--- src/rtl/tanh_drv.sv ---
// tanh_drv: request/acknowledge driver for a tanh engine.
//
// Accepts one fixed-point operand from an upstream valid/ready port, launches
// the engine with a one-cycle low pulse on wa, waits for the engine's
// result-valid (en), captures the result on the second consecutive en-high
// cycle, acknowledges with a one-cycle comp pulse and presents the result on
// a downstream valid/ready port. A sticky err flags a launch that never saw en.
//
// Ports:
//   clk, rst             clock, asynchronous active-low reset
//   locked               synchronous abort (returns to IDLE, drops operand)
//   in_data/in_valid/in_ready      upstream operand handshake
//   oy, wa, require      operand, start strobe (active low), request pending
//   tanh, en, comp       engine result, result-valid, completion acknowledge
//   out_data/out_valid/out_ready   downstream result handshake
//   err                  sticky timeout flag
module tanh_drv #(
  parameter int unsigned TIMEOUT = 32,
  parameter int unsigned W       = 32
) (
  input  logic         clk,
  input  logic         rst,
  input  logic         locked,
  input  logic [W-1:0] in_data,
  input  logic         in_valid,
  output logic         in_ready,
  output logic [W-1:0] oy,
  output logic         wa,
  output logic         require,
  input  logic [W-1:0] tanh,
  input  logic         en,
  output logic         comp,
  output logic [W-1:0] out_data,
  output logic         out_valid,
  input  logic         out_ready,
  output logic         err
);

  localparam int unsigned CW = (TIMEOUT > 1) ? $clog2(TIMEOUT + 1) : 1;

  typedef enum logic [2:0] {
    S_IDLE,
    S_LAUNCH,
    S_WAIT_EN,
    S_SETTLE,
    S_ACK,
    S_DRAIN
  } state_e;

  state_e         state_q, state_d;
  logic [W-1:0]   oy_q, oy_d;
  logic [W-1:0]   out_data_q, out_data_d;
  logic           out_valid_q, out_valid_d;
  logic           err_q, err_d;
  logic [CW-1:0]  cnt_q, cnt_d;

  logic           accept;
  logic           timeout_hit;
  logic           capture;

  assign in_ready    = (state_q == S_IDLE) && !out_valid_q && !locked;
  assign accept      = in_ready && in_valid;
  // >= rather than == : a SETTLE bounce at the last count must still abort.
  assign timeout_hit = (state_q == S_WAIT_EN) && !en && (cnt_q >= CW'(TIMEOUT - 1));
  // en was high in WAIT_EN to get here; high again means the sign-corrected value.
  assign capture     = (state_q == S_SETTLE) && en;

  // State register
  always_ff @(posedge clk or negedge rst) begin
    if (!rst) state_q <= S_IDLE;
    else      state_q <= state_d;
  end

  // Next-state logic; locked overrides every transition
  always_comb begin
    state_d = state_q;
    case (state_q)
      S_IDLE:    if (accept) state_d = S_LAUNCH;
      S_LAUNCH:  state_d = S_WAIT_EN;
      S_WAIT_EN: begin
        if (en)               state_d = S_SETTLE;
        else if (timeout_hit) state_d = S_IDLE;
      end
      S_SETTLE:  state_d = en ? S_ACK : S_WAIT_EN;
      S_ACK:     state_d = S_DRAIN;
      S_DRAIN:   if (!en) state_d = S_IDLE;
      default:   state_d = S_IDLE;
    endcase
    if (locked) state_d = S_IDLE;
  end

  // Engine-facing outputs
  always_comb begin
    wa      = (state_q != S_LAUNCH) || locked;
    comp    = (state_q == S_ACK) && !locked;
    require = (state_q == S_LAUNCH) || (state_q == S_WAIT_EN) ||
              (state_q == S_SETTLE) || (state_q == S_ACK);
  end

  // Datapath next-state
  always_comb begin
    oy_d        = oy_q;
    out_data_d  = out_data_q;
    out_valid_d = out_valid_q;
    err_d       = err_q;
    cnt_d       = cnt_q;
    if (accept) oy_d = in_data;
    if (state_q == S_LAUNCH) cnt_d = '0;
    // Saturating so repeated SETTLE bounces cannot wrap past the abort point.
    if ((state_q == S_WAIT_EN) && (cnt_q < CW'(TIMEOUT))) cnt_d = cnt_q + CW'(1);
    if (timeout_hit && !locked) err_d = 1'b1;
    if (out_valid_q && out_ready) out_valid_d = 1'b0;
    if (capture && !locked) begin
      out_data_d  = tanh;
      out_valid_d = 1'b1;
    end
    if (locked) out_valid_d = 1'b0;
  end

  always_ff @(posedge clk or negedge rst) begin
    if (!rst) begin
      oy_q        <= '0;
      out_data_q  <= '0;
      out_valid_q <= 1'b0;
      err_q       <= 1'b0;
      cnt_q       <= '0;
    end else begin
      oy_q        <= oy_d;
      out_data_q  <= out_data_d;
      out_valid_q <= out_valid_d;
      err_q       <= err_d;
      cnt_q       <= cnt_d;
    end
  end

  assign oy        = oy_q;
  assign out_data  = out_data_q;
  assign out_valid = out_valid_q;
  assign err       = err_q;

endmodule

--- config.mk ---
export PLATFORM = ihp-sg13g2
export DESIGN_NAME = tanh_drv
export DESIGN_NICKNAME = d
export VERILOG_FILES = /design/src/rtl/tanh_drv.sv
export SDC_FILE = /design/constraint.sdc
export NUM_CORES = 1
export LEC_CHECK = 0
export BUFFER_PORTS_ARGS = -buffer_cell sg13g2_buf_2
export CORE_ASPECT_RATIO = 1.1
export CORE_MARGIN = 22
export CORE_UTILIZATION = 53
export DETAILED_ROUTE_END_ITERATION = 8
export PLACE_DENSITY_LB_ADDON = 0.25
export SETUP_SLACK_MARGIN = 0.3
export SYNTH_ARGS = -nofsm -noshare
export SYNTH_HDL_FRONTEND = slang
export SYNTH_SLANG_ARGS = --single-unit
--- constraint.sdc ---
create_clock -name clk -period 1.8 [get_ports clk]
set_input_delay 0.09 -clock clk [delete_from_list [all_inputs] [get_ports clk]]
set_output_delay 0.09 -clock clk [all_outputs]
set_load 0.05 [all_outputs]
--- ihp-sg13g2_excerpts/config.mk ---
# Some lines of ihp-sg13g2/config.mk
# A value set with ?= is a default, which the design's own settings replace.
export DONT_USE_CELLS += \
sg13g2_lgcp_1 \
sg13g2_sighold \
sg13g2_slgcp_1 \
sg13g2_dfrbp_2
export CORE_MARGIN ?= 17.5
export PLACE_DENSITY ?= 0.65
export MIN_ROUTING_LAYER    ?= Metal2
export MAX_ROUTING_LAYER    ?= Metal5
--- ihp-sg13g2_excerpts/tech.lef ---
# Some lines of ihp-sg13g2/lef/sg13g2_tech.lef
LAYER Metal2
  TYPE ROUTING ;
  DIRECTION VERTICAL ;
  PITCH 0.48 ;
  WIDTH 0.20 ;
END Metal2
LAYER Metal3
  TYPE ROUTING ;
  DIRECTION HORIZONTAL ;
  PITCH 0.42 ;
  WIDTH 0.20 ;
END Metal3
LAYER Metal4
  TYPE ROUTING ;
  DIRECTION VERTICAL ;
  PITCH 0.48 ;
  WIDTH 0.20 ;
END Metal4
LAYER Metal5
  TYPE ROUTING ;
  DIRECTION HORIZONTAL ;
  PITCH 0.42 ;
  WIDTH 0.20 ;
END Metal5
# Some lines of ihp-sg13g2/lef/sg13g2_stdcell.lef
SITE CoreSite
  CLASS CORE ;
  SIZE 0.48 BY 3.78 ;
END CoreSite
--- ihp-sg13g2_excerpts/setRC.tcl ---
# Some lines of ihp-sg13g2/setRC.tcl
# kohm/um and pF/um, for estimates until the routed wires are extracted.
set_layer_rc -layer Metal2 -resistance 2.53519E-03 -capacitance 1.69121E-04
set_layer_rc -layer Metal3 -resistance 1.54329E-03 -capacitance 1.82832E-04
set_layer_rc -layer Metal4 -resistance 6.31424E-04 -capacitance 1.66454E-04
set_layer_rc -layer Metal5 -resistance 6.84051E-04 -capacitance 8.57431E-05
set_wire_rc -signal -resistance 2.07259E-03 -capacitance 1.73072E-04
set_wire_rc -clock -resistance 2.48603E-03 -capacitance 1.44812E-04
--- ihp-sg13g2_excerpts/cells.lib ---
/* An excerpt, not the whole library; the values are those that the flow read. It holds, for a
   selection of cell families, the type with the most total area after synthesis of run 1. It also
   covers part of the worst setup path after synthesis of run 1. Some of that path's arcs have their
   delay table, with only the index points near the path's slews and loads. Other cells, attributes
   and tables are omitted. */
/* ihp-sg13g2/lib/sg13g2_stdcell_typ_1p20V_25C.lib */
library (sg13g2_stdcell_typ_1p20V_25C) {
  delay_model : table_lookup;
  capacitive_load_unit (1,pf);
  leakage_power_unit : "1pW";
  time_unit : "1ns";
  voltage_unit : "1V";
  nom_temperature : 25;
  nom_voltage : 1.2;
  operating_conditions (sg13g2_stdcell_typ_1p20V_25C) {
    process : 1;
    temperature : 25;
    voltage : 1.2;
  }
  lu_table_template (TIMING_DELAY_7x7ds1) {
    variable_1 : input_net_transition;
    variable_2 : total_output_net_capacitance;
  }
  cell (sg13g2_buf_2) {
    area : 9.072;
    pin (X) {
      direction : "output";
      function : "A";
      timing () {
        related_pin : "A";
        timing_sense : positive_unate;
        timing_type : combinational;
        cell_fall (TIMING_DELAY_7x7ds1) {
          index_1 ("0.0186, 0.0966");
          index_2 ("0.001, 0.0468");
          values ( \
            "0.0610477, 0.122568", \
            "0.0973287, 0.160149" \
          );
        }
      }
    }
    pin (A) {
      direction : "input";
      capacitance : 0.00261926;
    }
  }
  cell (sg13g2_buf_8) {
    area : 23.5872;
    cell_leakage_power : 692.69;
    pin (X) {
      direction : "output";
      function : "A";
    }
    pin (A) {
      direction : "input";
      capacitance : 0.00856578;
    }
  }
  cell (sg13g2_dfrbpq_1) {
    area : 48.9888;
    cell_leakage_power : 510.516;
    pin (Q) {
      direction : "output";
      function : "IQ";
      timing () {
        related_pin : "CLK";
        timing_sense : non_unate;
        timing_type : rising_edge;
        cell_fall (TIMING_DELAY_7x7ds1) {
          index_1 ("0.0186, 0.0966, 0.174");
          index_2 ("0.001, 0.0234");
          values ( \
            "0.154285, 0.209118", \
            "0.191894, 0.246853", \
            "0.217177, 0.272107" \
          );
        }
      }
    }
    pin (CLK) {
      direction : "input";
      capacitance : 0.00276968;
    }
    pin (D) {
      direction : "input";
      capacitance : 0.00141962;
    }
    pin (RESET_B) {
      direction : "input";
      capacitance : 0.00508666;
    }
    ff (IQ,IQN) {
      clear : "RESET_B'";
      clocked_on : "CLK";
      next_state : "D";
    }
  }
  cell (sg13g2_mux2_1) {
    area : 18.144;
    cell_leakage_power : 246.339;
    pin (X) {
      direction : "output";
      function : "(!S*A0)+(S*A1)";
    }
    pin (A0) {
      direction : "input";
      capacitance : 0.00278055;
    }
    pin (A1) {
      direction : "input";
      capacitance : 0.00288461;
    }
    pin (S) {
      direction : "input";
      capacitance : 0.00505031;
    }
  }
  cell (sg13g2_nor4_1) {
    area : 10.8864;
    pin (Y) {
      direction : "output";
      function : "!(A+B+C+D)";
      timing () {
        related_pin : "D";
        timing_sense : negative_unate;
        timing_type : combinational;
        cell_rise (TIMING_DELAY_7x7ds1) {
          index_1 ("0.0186, 0.0966, 0.174");
          index_2 ("0.039, 0.0648, 0.108");
          values ( \
            "0.524092, 0.827121, 1.33399", \
            "0.550425, 0.854404, 1.36177", \
            "0.577371, 0.881373, 1.38924" \
          );
        }
      }
    }
    pin (A) {
      direction : "input";
      capacitance : 0.00298675;
    }
    pin (B) {
      direction : "input";
      capacitance : 0.003003;
    }
    pin (C) {
      direction : "input";
      capacitance : 0.00297233;
    }
    pin (D) {
      direction : "input";
      capacitance : 0.00283259;
    }
  }
  cell (sg13g2_o21ai_1) {
    area : 9.072;
    cell_leakage_power : 126.64;
    pin (Y) {
      direction : "output";
      function : "!((A1+A2)*B1)";
    }
    pin (A1) {
      direction : "input";
      capacitance : 0.00337155;
    }
    pin (A2) {
      direction : "input";
      capacitance : 0.0033406;
    }
    pin (B1) {
      direction : "input";
      capacitance : 0.00320963;
    }
  }
  cell (sg13g2_or2_1) {
    area : 9.072;
    pin (X) {
      direction : "output";
      function : "(A+B)";
      timing () {
        related_pin : "A";
        timing_sense : positive_unate;
        timing_type : combinational;
        cell_fall (TIMING_DELAY_7x7ds1) {
          index_1 ("0.0186, 0.0966, 0.174");
          index_2 ("0.001, 0.0234, 0.039");
          values ( \
            "0.0927283, 0.157376, 0.193404", \
            "0.122088, 0.187558, 0.223618", \
            "0.142595, 0.209748, 0.246085" \
          );
        }
      }
    }
    pin (A) {
      direction : "input";
      capacitance : 0.00246875;
    }
    pin (B) {
      direction : "input";
      capacitance : 0.00229712;
    }
  }
}
The excerpt's cells in the synthesized netlist of run 1
- cells by type (library cell ; count ; area (um^2)):
    dfrbpq_1 ; 75 ; 3674.2
    mux2_1 ; 65 ; 1179.4
    o21ai_1 ; 13 ; 117.9
    buf_8 ; 3 ; 70.8
    nor4_1 ; 2 ; 21.8
    buf_2 ; 2 ; 18.1
    or2_1 ; 1 ; 9.1
    types not in the excerpt (19) ; 65 ; 591.5
    total ; 226 ; 5682.7

Slew, load and delay along the worst setup path after synthesis of run 1
Ideal clock, no wire load.
- path kind: reg2out
- launch clock arrival: 0.0000 ns
- arcs (library cell ; pins ; edges ; input slew (ns) ; fanout ; output load (pF) ; cell delay (ns)):
    dfrbpq_1 ; CLK->Q ; rise->fall ; 0.0000 ; 3 ; 0.0085 ; 0.1636
    buf_2 ; A->X ; fall->fall ; 0.0360 ; 10 ; 0.0331 ; 0.1124
    or2_1 ; A->X ; fall->fall ; 0.0624 ; 3 ; 0.0086 ; 0.1313
    nor4_1 ; D->Y ; fall->rise ; 0.0444 ; 1 ; 0.0500 ; 0.6621
- data arrival time: 1.0695 ns
- data required time: 1.7100 ns
- path slack: 0.6405 ns

==> results of run 1 <==
[cell type report]
| cell class | instances | area, um2 |
|---|---|---|
| Sequential cell | 75 | 3674 |
| Timing Repair Buffer | 236 | 2598 |
| Fill cell | 317 | 1883 |
| Multi-Input combinational cell | 133 | 1805 |
| Clock buffer | 17 | 391.9 |
| Inverter | 6 | 34.47 |
| Clock inverter | 5 | 27.22 |
[metrics by stage]
| stage | cell area, um2 | util [%] | std cells | total power, uW | setup slack, ns |
|---|---|---|---|---|---|
| final | 8531 | 81.92 | 472 | 5629 | 0.4062 |
| after global routing | 8531 | 81.92 | 472 | 5806 | 0.3041 |
| after CTS | 8510 | 81.71 | 470 | 5635 | 0.4017 |
| after detailed placement | 6980 | 67.02 | 380 | 4437 | 0.4165 |
| after global placement | 6980 | 67.02 | 380 | 4408 | 0.4849 |
| after floorplan | 5683 | - | 226 | 3937 | 0.6405 |
[how the worst min path moves through the flow]
stage | endpoint | slack (ns) | cells past startpoint
finish | state_q[0] | 0.09 | 4
floorplan | state_q[0] | 0.14 | 1
global route | state_q[0] | 0.09 | 4
detailed placement | out_valid | 0.24 | 2
global placement | out_valid | 0.23 | 2
CTS | state_q[0] | 0.07 | 4
[power groups by stage]
stage,Combinational (uW),Sequential [uW],Clock (uW)
final,1540,2980,1110
after detailed placement,1440,2990,0
after global routing,1610,3010,1180
after CTS,1540,2980,1120
after global placement,1420,2980,0
after floorplan,332,3610,0
[sequential cells by signal, summed over array words and instances, names as in the netlist]
| register | count |
|---|---|
| state_q | 3 |
| err | 1 |
| oy | 32 |
| cnt_q | 6 |
| out_valid | 1 |
| out_data | 32 |
[logic make-up (layout without fill, tap and decap cells)]
family,after synthesis,in the layout,synth area share [%]
AO/OA/AOI/OAI,21,21,3.448
XOR/XNOR,3,3,0.7663
buffers and inverters,18,264,3.576
flip-flops,75,75,64.66
multiplexers,65,65,20.75
AND/OR/NAND/NOR,44,44,6.801
[repair_timing]
action	4_1_cts	5_1_grt
endpoints found under the setup margin	0	1
setup buffers	0	2
hold buffers	68	0
endpoints found under the hold margin	71	0
[synthesized netlist by cell type]
library cell  count  area [um2]
a21oi_1           6       54.43
nand4_1           3       32.66
mux2_1           65        1179
xnor2_1           2       29.03
buf_2             2       18.14
nor2_1            8       58.06
o21ai_1          13       117.9
buf_1             3       21.77
inv_2             1       7.258
and2_1            2       18.14
nor4_1            2       21.77
nor2b_1           5       45.36
a22oi_1           1       10.85
buf_4             4       58.06
dfrbpq_1         75        3674
or2_1             1       9.072
buf_8             3       70.76
xor2_1            1       14.52
a21o_1            1       12.70
or3_1             1       12.70
inv_1             5       27.22
nor2_2            1       10.89
nand2b_1          4       36.29
nor3_1            6       54.43
nand3_1           4       36.29
nand2_1           7       50.80
[routing by layer]
layer / vias to the layer above / routed length, um / GRT usage [%] / part of all wire (%)
Metal1: 1349 / - / - / -
Metal4: 0 / 277 / 0.1688 / 1.9
Metal3: 49 / 5792 / 12.73 / 40
Metal5: - / 0 / 0 / 0
Metal2: 1215 / 8456 / 25.09 / 58
[worst max-delay path, stage by stage, from the launching register on]
cell and delay (ns):
dfrbpq_1 0.21, buf_1 0.14, buf_1 0.15, nor2_1 0.17, xnor2_1 0.13, buf_2 0.17
==> out/metrics.yaml, run 1 <==
run_status:
  status: "finished, violations left"
  violations: "fanout limit"
global_routing:
  grt_pass1_wl_mm: 20.99
  overflow: 0
  antenna_found_initial: 0
  grt_start_max_net_pins: 17
  grt_usage_pct: 9.154
  grt_pass1_vias: 2733
timing:
  hold_violations: 0
  drv_fanout: 1
  finalCritPeriodShare_pct: 77.43
  finalSetupViolCount: 0
  final.setup.tns_ns: 0
  relSlewSlack_pct: 84.04
  whs_ns: 0.08978
  slew_violations: 0
  clock_skew_ns: 0.003545
  tightest_slew_ns: 0.4002
  period_minus_slack_ns: 1.394
  rsz0062_at_grt: "no"
  clock.fmax_mhz: 717.5
drt:
  dr.pass1.iters: 4
  vias_per_cell: 5.536
  totalWireLength_mm: 14.53
  detail-route-antenna-nets: 0
  vias: 2613
  wl_per_cell_um: 30.78
  drt_iter0_markers: 97
  drc: 0
clocking:
  clock-sinks: 75
  clock_latency_ns: 0.33
  cts_tree: "built"
  cts_buffers: 17
  cts-htree-levels: 4
  cts_buffer_depth: 2
  path_clk_slew_ns: 0.03
  cts_resized: 0
  clockRootBuffer: "buf_4"
setup_path:
  rrSetupSlack_ns: 0.51
  crit_path_start: "state_q[0]"
  timing.rr.end: "oy[6]"
  crit_type: "reg2out"
  crit_end: "require"
  start_kind: "flop"
  rr_worst_depth: 4
  arrival_ns: 1.30
  critPathRequiredTime_ns: 1.71
  end_kind: "output pin"
  critPathMaxFanout: 7
  r2r_start: "state_q[2]"
power_and_ir_drop:
  combPwrFrac_pct: 27.4
  max-vdd-ir-drop_mv: 4.168
  power_density_nw_per_um2: 659.8
  p_leak_uw: 0.2129
  sw_frac_of_total_pct: 27.85
  internal-power_uw: 4061
  pwr-share-clk_pct: 19.7
  switchingPower_uw: 1568
  seqPwrFrac_pct: 53.0
synthesis:
  synth.avg_cell_area_um2: 25.14
  synth_seq_area_share_pct: 64.66
  netlist_instances: 226
  syn_area_um2: 5683
  ys_types: 26
  ys_ff_latch: 75
  yosysWarnings: 1
  syn_nets: 296
floorplan:
  start_util_pct: 54.56
  die-area_um2: 21780
  io_pins: 140
  dieHeight_um: 152.6
  taps: 0
  die_x_um: 142.7
  fp-row-count: 28
  coreArea_um2: 10410
placement:
  numPortBuffers: 139
  gp_congestion: 0.5782
  hpwlAfterDp_mm: 10.13
finish:
  nets: 539
  final_cell_mix: "buf_2, dfrbpq_1, dlygate4sd3_1"
  area_delta_synth_final_pct: 50.13
  layout_commonest_cell: "buf_2"
  num_antenna_cells: 0
  drive_above_1_share_pct: 34.75
hold_path:
  hp-start: "in_valid"
  hold_class: "in2reg"
flow_run:
  maxCapViolations: 0
No activity file was read; power rests on OpenSTA's default activity.
==> run 2: changes to the inputs <==
--- a/config.mk
+++ b/config.mk
@@ -5,10 +5,11 @@
 export SDC_FILE = /design/constraint.sdc
 export NUM_CORES = 1
 export LEC_CHECK = 0
+export ABC_AREA = 1
 export BUFFER_PORTS_ARGS = -buffer_cell sg13g2_buf_2
 export CORE_ASPECT_RATIO = 1.1
 export CORE_MARGIN = 22
-export CORE_UTILIZATION = 53
+export CORE_UTILIZATION = 44
 export DETAILED_ROUTE_END_ITERATION = 8
 export PLACE_DENSITY_LB_ADDON = 0.25
 export SETUP_SLACK_MARGIN = 0.3
==> constraint.sdc (replaced) <==
create_clock -name clk -period 1.25 [get_ports clk]
set_input_delay 0.0625 -clock clk [delete_from_list [all_inputs] [get_ports clk]]
set_output_delay 0.0625 -clock clk [all_outputs]
set_load 0.05 [all_outputs]
==> out/metrics.yaml, run 2 <==
run_status:
  status: "finished, violations left"
  violations: "fanout limit"
global_routing:
  overflow: 0  # unchanged
  antenna_found_initial: 0  # unchanged
  grt_pass1_vias: 2811  # +2.9%
  grt_usage_pct: 8.013  # -1.1 points
  grt_pass1_wl_mm: 21.03  # +0.20%
  grt_start_max_net_pins: 17  # unchanged
clocking:
  cts_buffers: 17  # unchanged
  cts_tree: "built"
  path_clk_slew_ns: 0.03  # about the same
  cts_buffer_depth: 2  # unchanged
  cts-htree-levels: 4  # unchanged
  clockRootBuffer: "buf_4"
  clock_latency_ns: 0.33  # about the same
  clock-sinks: 75  # unchanged
synthesis:
  yosysWarnings: 1  # unchanged
  syn_nets: 284  # -4.1%
  synth_top_area_share_pct: 66.05  # +1.4 points
  ys_ff_latch: 75  # unchanged
  synth_common_cells: "dfrbpq_1, mux2_1, inv_1"
  ys_types: 21  # -19%
  netlist_top_cells_area: "dfrbpq_1, mux2_1, buf_8, nand3_1, inv_1"
  synth-main-ff-cell: "dfrbpq_1"
  synth_seq_area_share_pct: 66.05  # +1.4 points
  netlist_instances: 214  # -5.3%
  synth.avg_cell_area_um2: 26.00  # +3.4%
  yosysMostFrequentCell: "dfrbpq_1"
  yosysTopAreaCell: "dfrbpq_1"
  syn_area_um2: 5563  # -2.1%
setup_path:
  critPathRequiredTime_ns: 1.46  # -0.25 ns
  critPathMaxFanout: 5  # -2
  arrival_ns: 1.28  # -0.02 ns
  crit_type: "reg2reg"
  end_kind: "flop"
  start_kind: "flop"
timing:
  clock.fmax_mhz: 939.6
  slew_violations: 0  # unchanged
  period_minus_slack_ns: 1.064
  clock_skew_ns: 0.004792  # +0.001246 ns
  rsz0062_at_grt: "yes"
  finalSetupViolCount: 0  # unchanged
  hold_violations: 0  # unchanged
  final.setup.tns_ns: 0  # unchanged
  relSlewSlack_pct: 90.72  # +6.7 points
  tightest_slew_ns: 0.2328  # -0.1674 ns
  setup_ws_ns: 0.1857  # -0.2205 ns
  drv_fanout: 1  # unchanged
  finalCritPeriodShare_pct: 85.14
power_and_ir_drop:
  p_leak_uw: 0.3134  # +47%
  max-vdd-ir-drop_mv: 14.09  # +240%
  power_density_nw_per_um2: 1214  # +84%
floorplan:
  die-area_um2: 24490  # +12%
  dieHeight_um: 161.9  # +6.1%
  taps: 0  # unchanged
  start_util_pct: 44.35  # -10 points
  fp-row-count: 31  # +11%
  die_x_um: 151.2  # +5.9%
  io_pins: 140  # unchanged
  coreArea_um2: 12540  # +20%
finish:
  layout_commonest_cell: "buf_2"
  final_area_um2: 9277  # +8.7%
  layout.cells.non_filler: 508  # +7.6%
  drive_above_1_share_pct: 40.35  # +5.6 points
  nets: 566  # +5.0%
  area_delta_synth_final_pct: 66.76
  num_antenna_cells: 0  # unchanged
  final_cell_mix: "buf_2, dfrbpq_1, dlygate4sd3_1"
drt:
  wl_metal4_um: 226  # -18%
  wl_metal2_mm: 8.431  # -0.30%
  detail-route-antenna-nets: 0  # unchanged
  totalWireLength_mm: 14.69  # +1.1%
  wl_metal3_mm: 6.030  # +4.1%
  vias: 2621  # +0.31%
  drc: 0  # unchanged
  dr.pass1.iters: 4  # unchanged
  vias_per_cell: 5.159  # -6.8%
  drt_iter0_markers: 62  # -36%
  wl_per_cell_um: 28.92  # -6.0%
placement:
  gp_congestion: 0.5874  # +1.6%
  postPlaceCellArea_um2: 6897  # -1.2%
  pre_cts_ws_ns: 0.1693  # -0.2473 ns
  hpwlAfterDp_mm: 9.395  # -7.2%
  numPortBuffers: 139  # unchanged
  place_inst: 372  # -2.1%
flow_run:
  maxCapViolations: 0  # unchanged
hold_path:
  hold_class: "in2reg"
-- run 2: changes by cell type in the layout (fill, tap and decap cells not counted), sizes merged, moves of 4 or more --
cell / delta
buf: +43
inv: +8
o21ai: -6
nand3: +5
nor3: -5
nand2: +4
-- run 2: worst paths after layout --
kind                       startpoint           end  slack, ns  cells past startpoint
max                        state_q[2]    state_q[1]       0.19                     10
max reg2reg                state_q[2]    state_q[1]       0.19                     10
max in group asynchronous         rst        oy[23]       0.42                      4
min in group asynchronous         rst  out_data[11]       0.29                      2
min reg2reg                       err           err       0.29                      1
min                          in_valid    state_q[0]       0.03                      5
-- run 2: per-layer routing --
layer	track usage [%]	share of wire (%)
Metal2	21.62	57
Metal3	11.78	41
Metal4	0	1.5
Metal5	0	0
-- run 2: stage by stage --
| stage | utilization [%] | total power, uW | hold slack, ns |
|---|---|---|---|
| after CTS | 71.30 | 11020 | 0.02419 |
| after detailed placement | 54.98 | 8924 | 0.2166 |
| after floorplan | - | 7756 | 0.1435 |
| final | 73.96 | 11270 | 0.03098 |
| after global routing | 73.96 | 11700 | 0.02001 |
| after global placement | 54.98 | 8891 | 0.2075 |
-- run 2: area by class of cell --
class                      count  area [um2]
fill                         465        3266
sequential                    75        3683
timing repair buffer         270        3311
clock inverter                 5       27.22
multi-input combinational    118        1704
clock buffer                  26       457.2
inverter                      14       94.35
-- run 2: cell families after synthesis --
kind of cell    count (synthesis)  synth area share (%)
flops                          75                 66.05
mux                            64                 20.94
simple gates                   40                 6.328
buf+inv                        21                 4.207
compound gates                 13                 2.217
xor+xnor                        1                0.2609
-- run 2: where the power goes --
part | internal [uW] | switching [uW]
sequential | 4760 | 385
clock | 1060 | 661
combinational | 1760 | 2650
-- run 2: critical path: stages (launching register included) --
cell and delay [ns]:
dfrbpq_2 0.21, inv_4 0.03, nand3_1 0.14, nor2_2 0.11, buf_1 0.09, buf_1 0.07
buf_1 0.06, buf_2 0.07, a21oi_2 0.03, o21ai_1 0.04, nand2b_1 0.09
-- run 2: what timing repair did --
action | 4_1_cts | 5_1_grt
hold endpoints to repair | 67 | 0
hold buffers | 68 | 0
resized for setup | 39 | 26
setup buffers | 23 | 14
endpoints found under the setup margin | 72 | 76
pin swaps | 5 | 12
==> run 3: changes to the inputs <==
==> constraint.sdc (replaced) <==
create_clock -name clk -period 1.25 [get_ports clk]
set_input_delay 0.25 -clock clk [delete_from_list [all_inputs] [get_ports clk]]
set_output_delay 0.25 -clock clk [all_outputs]
set_load 0.05 [all_outputs]
==> out/metrics.yaml, run 3 (synthesized netlist as in run 2, its figures left out) <==
finish:
  layout_commonest_cell: "buf_2"
  num_antenna_cells: 0  # unchanged
  multiInputGateArea_um2: 1686  # -1.1%
  drive_above_1_share_pct: 51.15  # +11 points
  nets: 503  # -11%
  layout.cells.non_filler: 436  # -14%
  regArea_um2: 3689  # +0.15%
  fill_cells: 513  # +10%
  area_delta_synth_final_pct: 58.35
  final_cell_mix: "buf_2, buf_8, dfrbpq_1"
timing:
  rsz0062_at_grt: "yes"
  final.setup.tns_ns: 0  # unchanged
  finalCritPeriodShare_pct: 97.34  # +12 points
  finalSetupViolCount: 0  # unchanged
  hold_violations: 0  # unchanged
  whs_ns: 0.06717  # +0.03619 ns
  period_minus_slack_ns: 1.217  # +0.1525 ns
  drv_fanout: 1  # unchanged
  relSlewSlack_pct: 91.06  # +0.34 points
  slew_violations: 0  # unchanged
  clock_skew_ns: 0.006688  # +0.001896 ns
  tightest_slew_ns: 0.2242  # -0.008580 ns
  clock.fmax_mhz: 821.8  # -13%
clocking:
  cts-htree-levels: 4  # unchanged
  path_clk_slew_ns: 0.03  # about the same
  holdBufCountCts: 0  # -100%
  cts_buffer_depth: 2  # unchanged
  clock_latency_ns: 0.33  # about the same
  cts_tree: "built"
  clockRootBuffer: "buf_4"
  clock-sinks: 75  # unchanged
  cts_buffers: 17  # unchanged
power_and_ir_drop:
  power_density_nw_per_um2: 1361  # +12%
  p_leak_uw: 0.3384  # +8.0%
  max-vdd-ir-drop_mv: 42.93  # +200%
  p_total_uw: 11990  # +6.4%
hold_path:
  hold_class: "in2reg"
drt:
  vias_per_cell: 5.388  # +4.4%
  detail-route-antenna-nets: 0  # unchanged
  totalWireLength_mm: 13.21  # -10%
  wl_per_cell_um: 30.30  # +4.8%
  drt_iter0_markers: 78  # +26%
  drc: 0  # unchanged
  dr.pass1.iters: 4  # unchanged
  vias: 2349  # -10%
placement:
  hpwlAfterDp_mm: 9.447  # +0.55%
  gp_congestion: 0.5654  # -3.7%
  place_inst: 370  # -0.54%
  numPortBuffers: 139  # unchanged
global_routing:
  overflow: 0  # unchanged
  grt_start_max_net_pins: 17  # unchanged
  antenna_found_initial: 0  # unchanged
  grt_pass1_vias: 2528  # -10%
  grt_pass1_wl_mm: 18.48  # -12%
  grt_usage_pct: 7.002  # -1.0 points
floorplan:
  coreArea_um2: 12540  # unchanged
  die_x_um: 151.2  # unchanged
  die-area_um2: 24490  # unchanged
  dieHeight_um: 161.9  # unchanged
  io_pins: 140  # unchanged
  fp-row-count: 31  # unchanged
  taps: 0  # unchanged
  start_util_pct: 44.35  # unchanged
setup_path:
  start_kind: "flop"
  rrSetupSlack_ns: 0.03  # -0.15 ns
  critPathRequiredTime_ns: 1.45  # about the same
  arrival_ns: 1.42  # +0.14 ns
  crit_type: "reg2reg"
  critPathMaxFanout: 3  # -2
  end_kind: "flop"
run_status:
  violations: "fanout limit"
  status: "finished, violations left"
flow_run:
  maxCapViolations: 0  # unchanged
## run 3: timing repair
action,in CTS,in global routing
endpoints found under the setup margin,73,142
pin swaps,10,12
gates resized for setup,43,125
setup buffers,34,10
## run 3: worst paths after layout
path                                to  depth (start not counted)       start
setup / recovery            state_q[1]                         13  state_q[1]
setup reg to reg            state_q[1]                         13  state_q[1]
min in group asynchronous  out_data[7]                          1         rst
hold / removal               out_valid                          2   out_ready
hold reg to reg                    err                          1         err
max in group asynchronous       oy[18]                          3         rst
## run 3: report_power, final
part	internal [uW]	switching, uW
sequential	4770	520
clock	975	622
combinational	2530	2570
## run 3: through the flow
step                util [%]  cell area (um2)  setup WS [ns]
finish                 70.23             8809        0.03322
global route           70.23             8809       -0.02313
CTS                    63.40             7953        0.07086
detailed placement     55.30             6936        0.07854
global placement       55.30             6936         0.1149
floorplan                  -             5570         0.1157
## run 3: final cells by class
class / count / share of cell area [%]
multi-input cells: 118 / 19.13
clock buffers: 17 / 4.449
clock inverters: 5 / 0.3090
flip-flops and latches: 75 / 41.87
repair buffers: 207 / 33.18
inverters: 14 / 1.050
## run 3: layer usage
layer	vias to the layer above	wire (um)	track usage, %
Metal1	1238	-	-
Metal2	1072	7729	18.05
Metal3	39	5320	10.87
Metal4	0	160	0.05724
Metal5	-	0	0
## run 3: worst max-delay path, cell delays in order (launching register included)
cell and delay (ns):
dfrbpq_2 0.21, inv_4 0.03, nand3_1 0.11, nor2_2 0.08, buf_1 0.08, buf_1 0.07
buf_1 0.08, buf_1 0.07, buf_1 0.06, buf_1 0.06, buf_2 0.08, a21oi_2 0.03
o21ai_1 0.05, nand2b_1 0.09
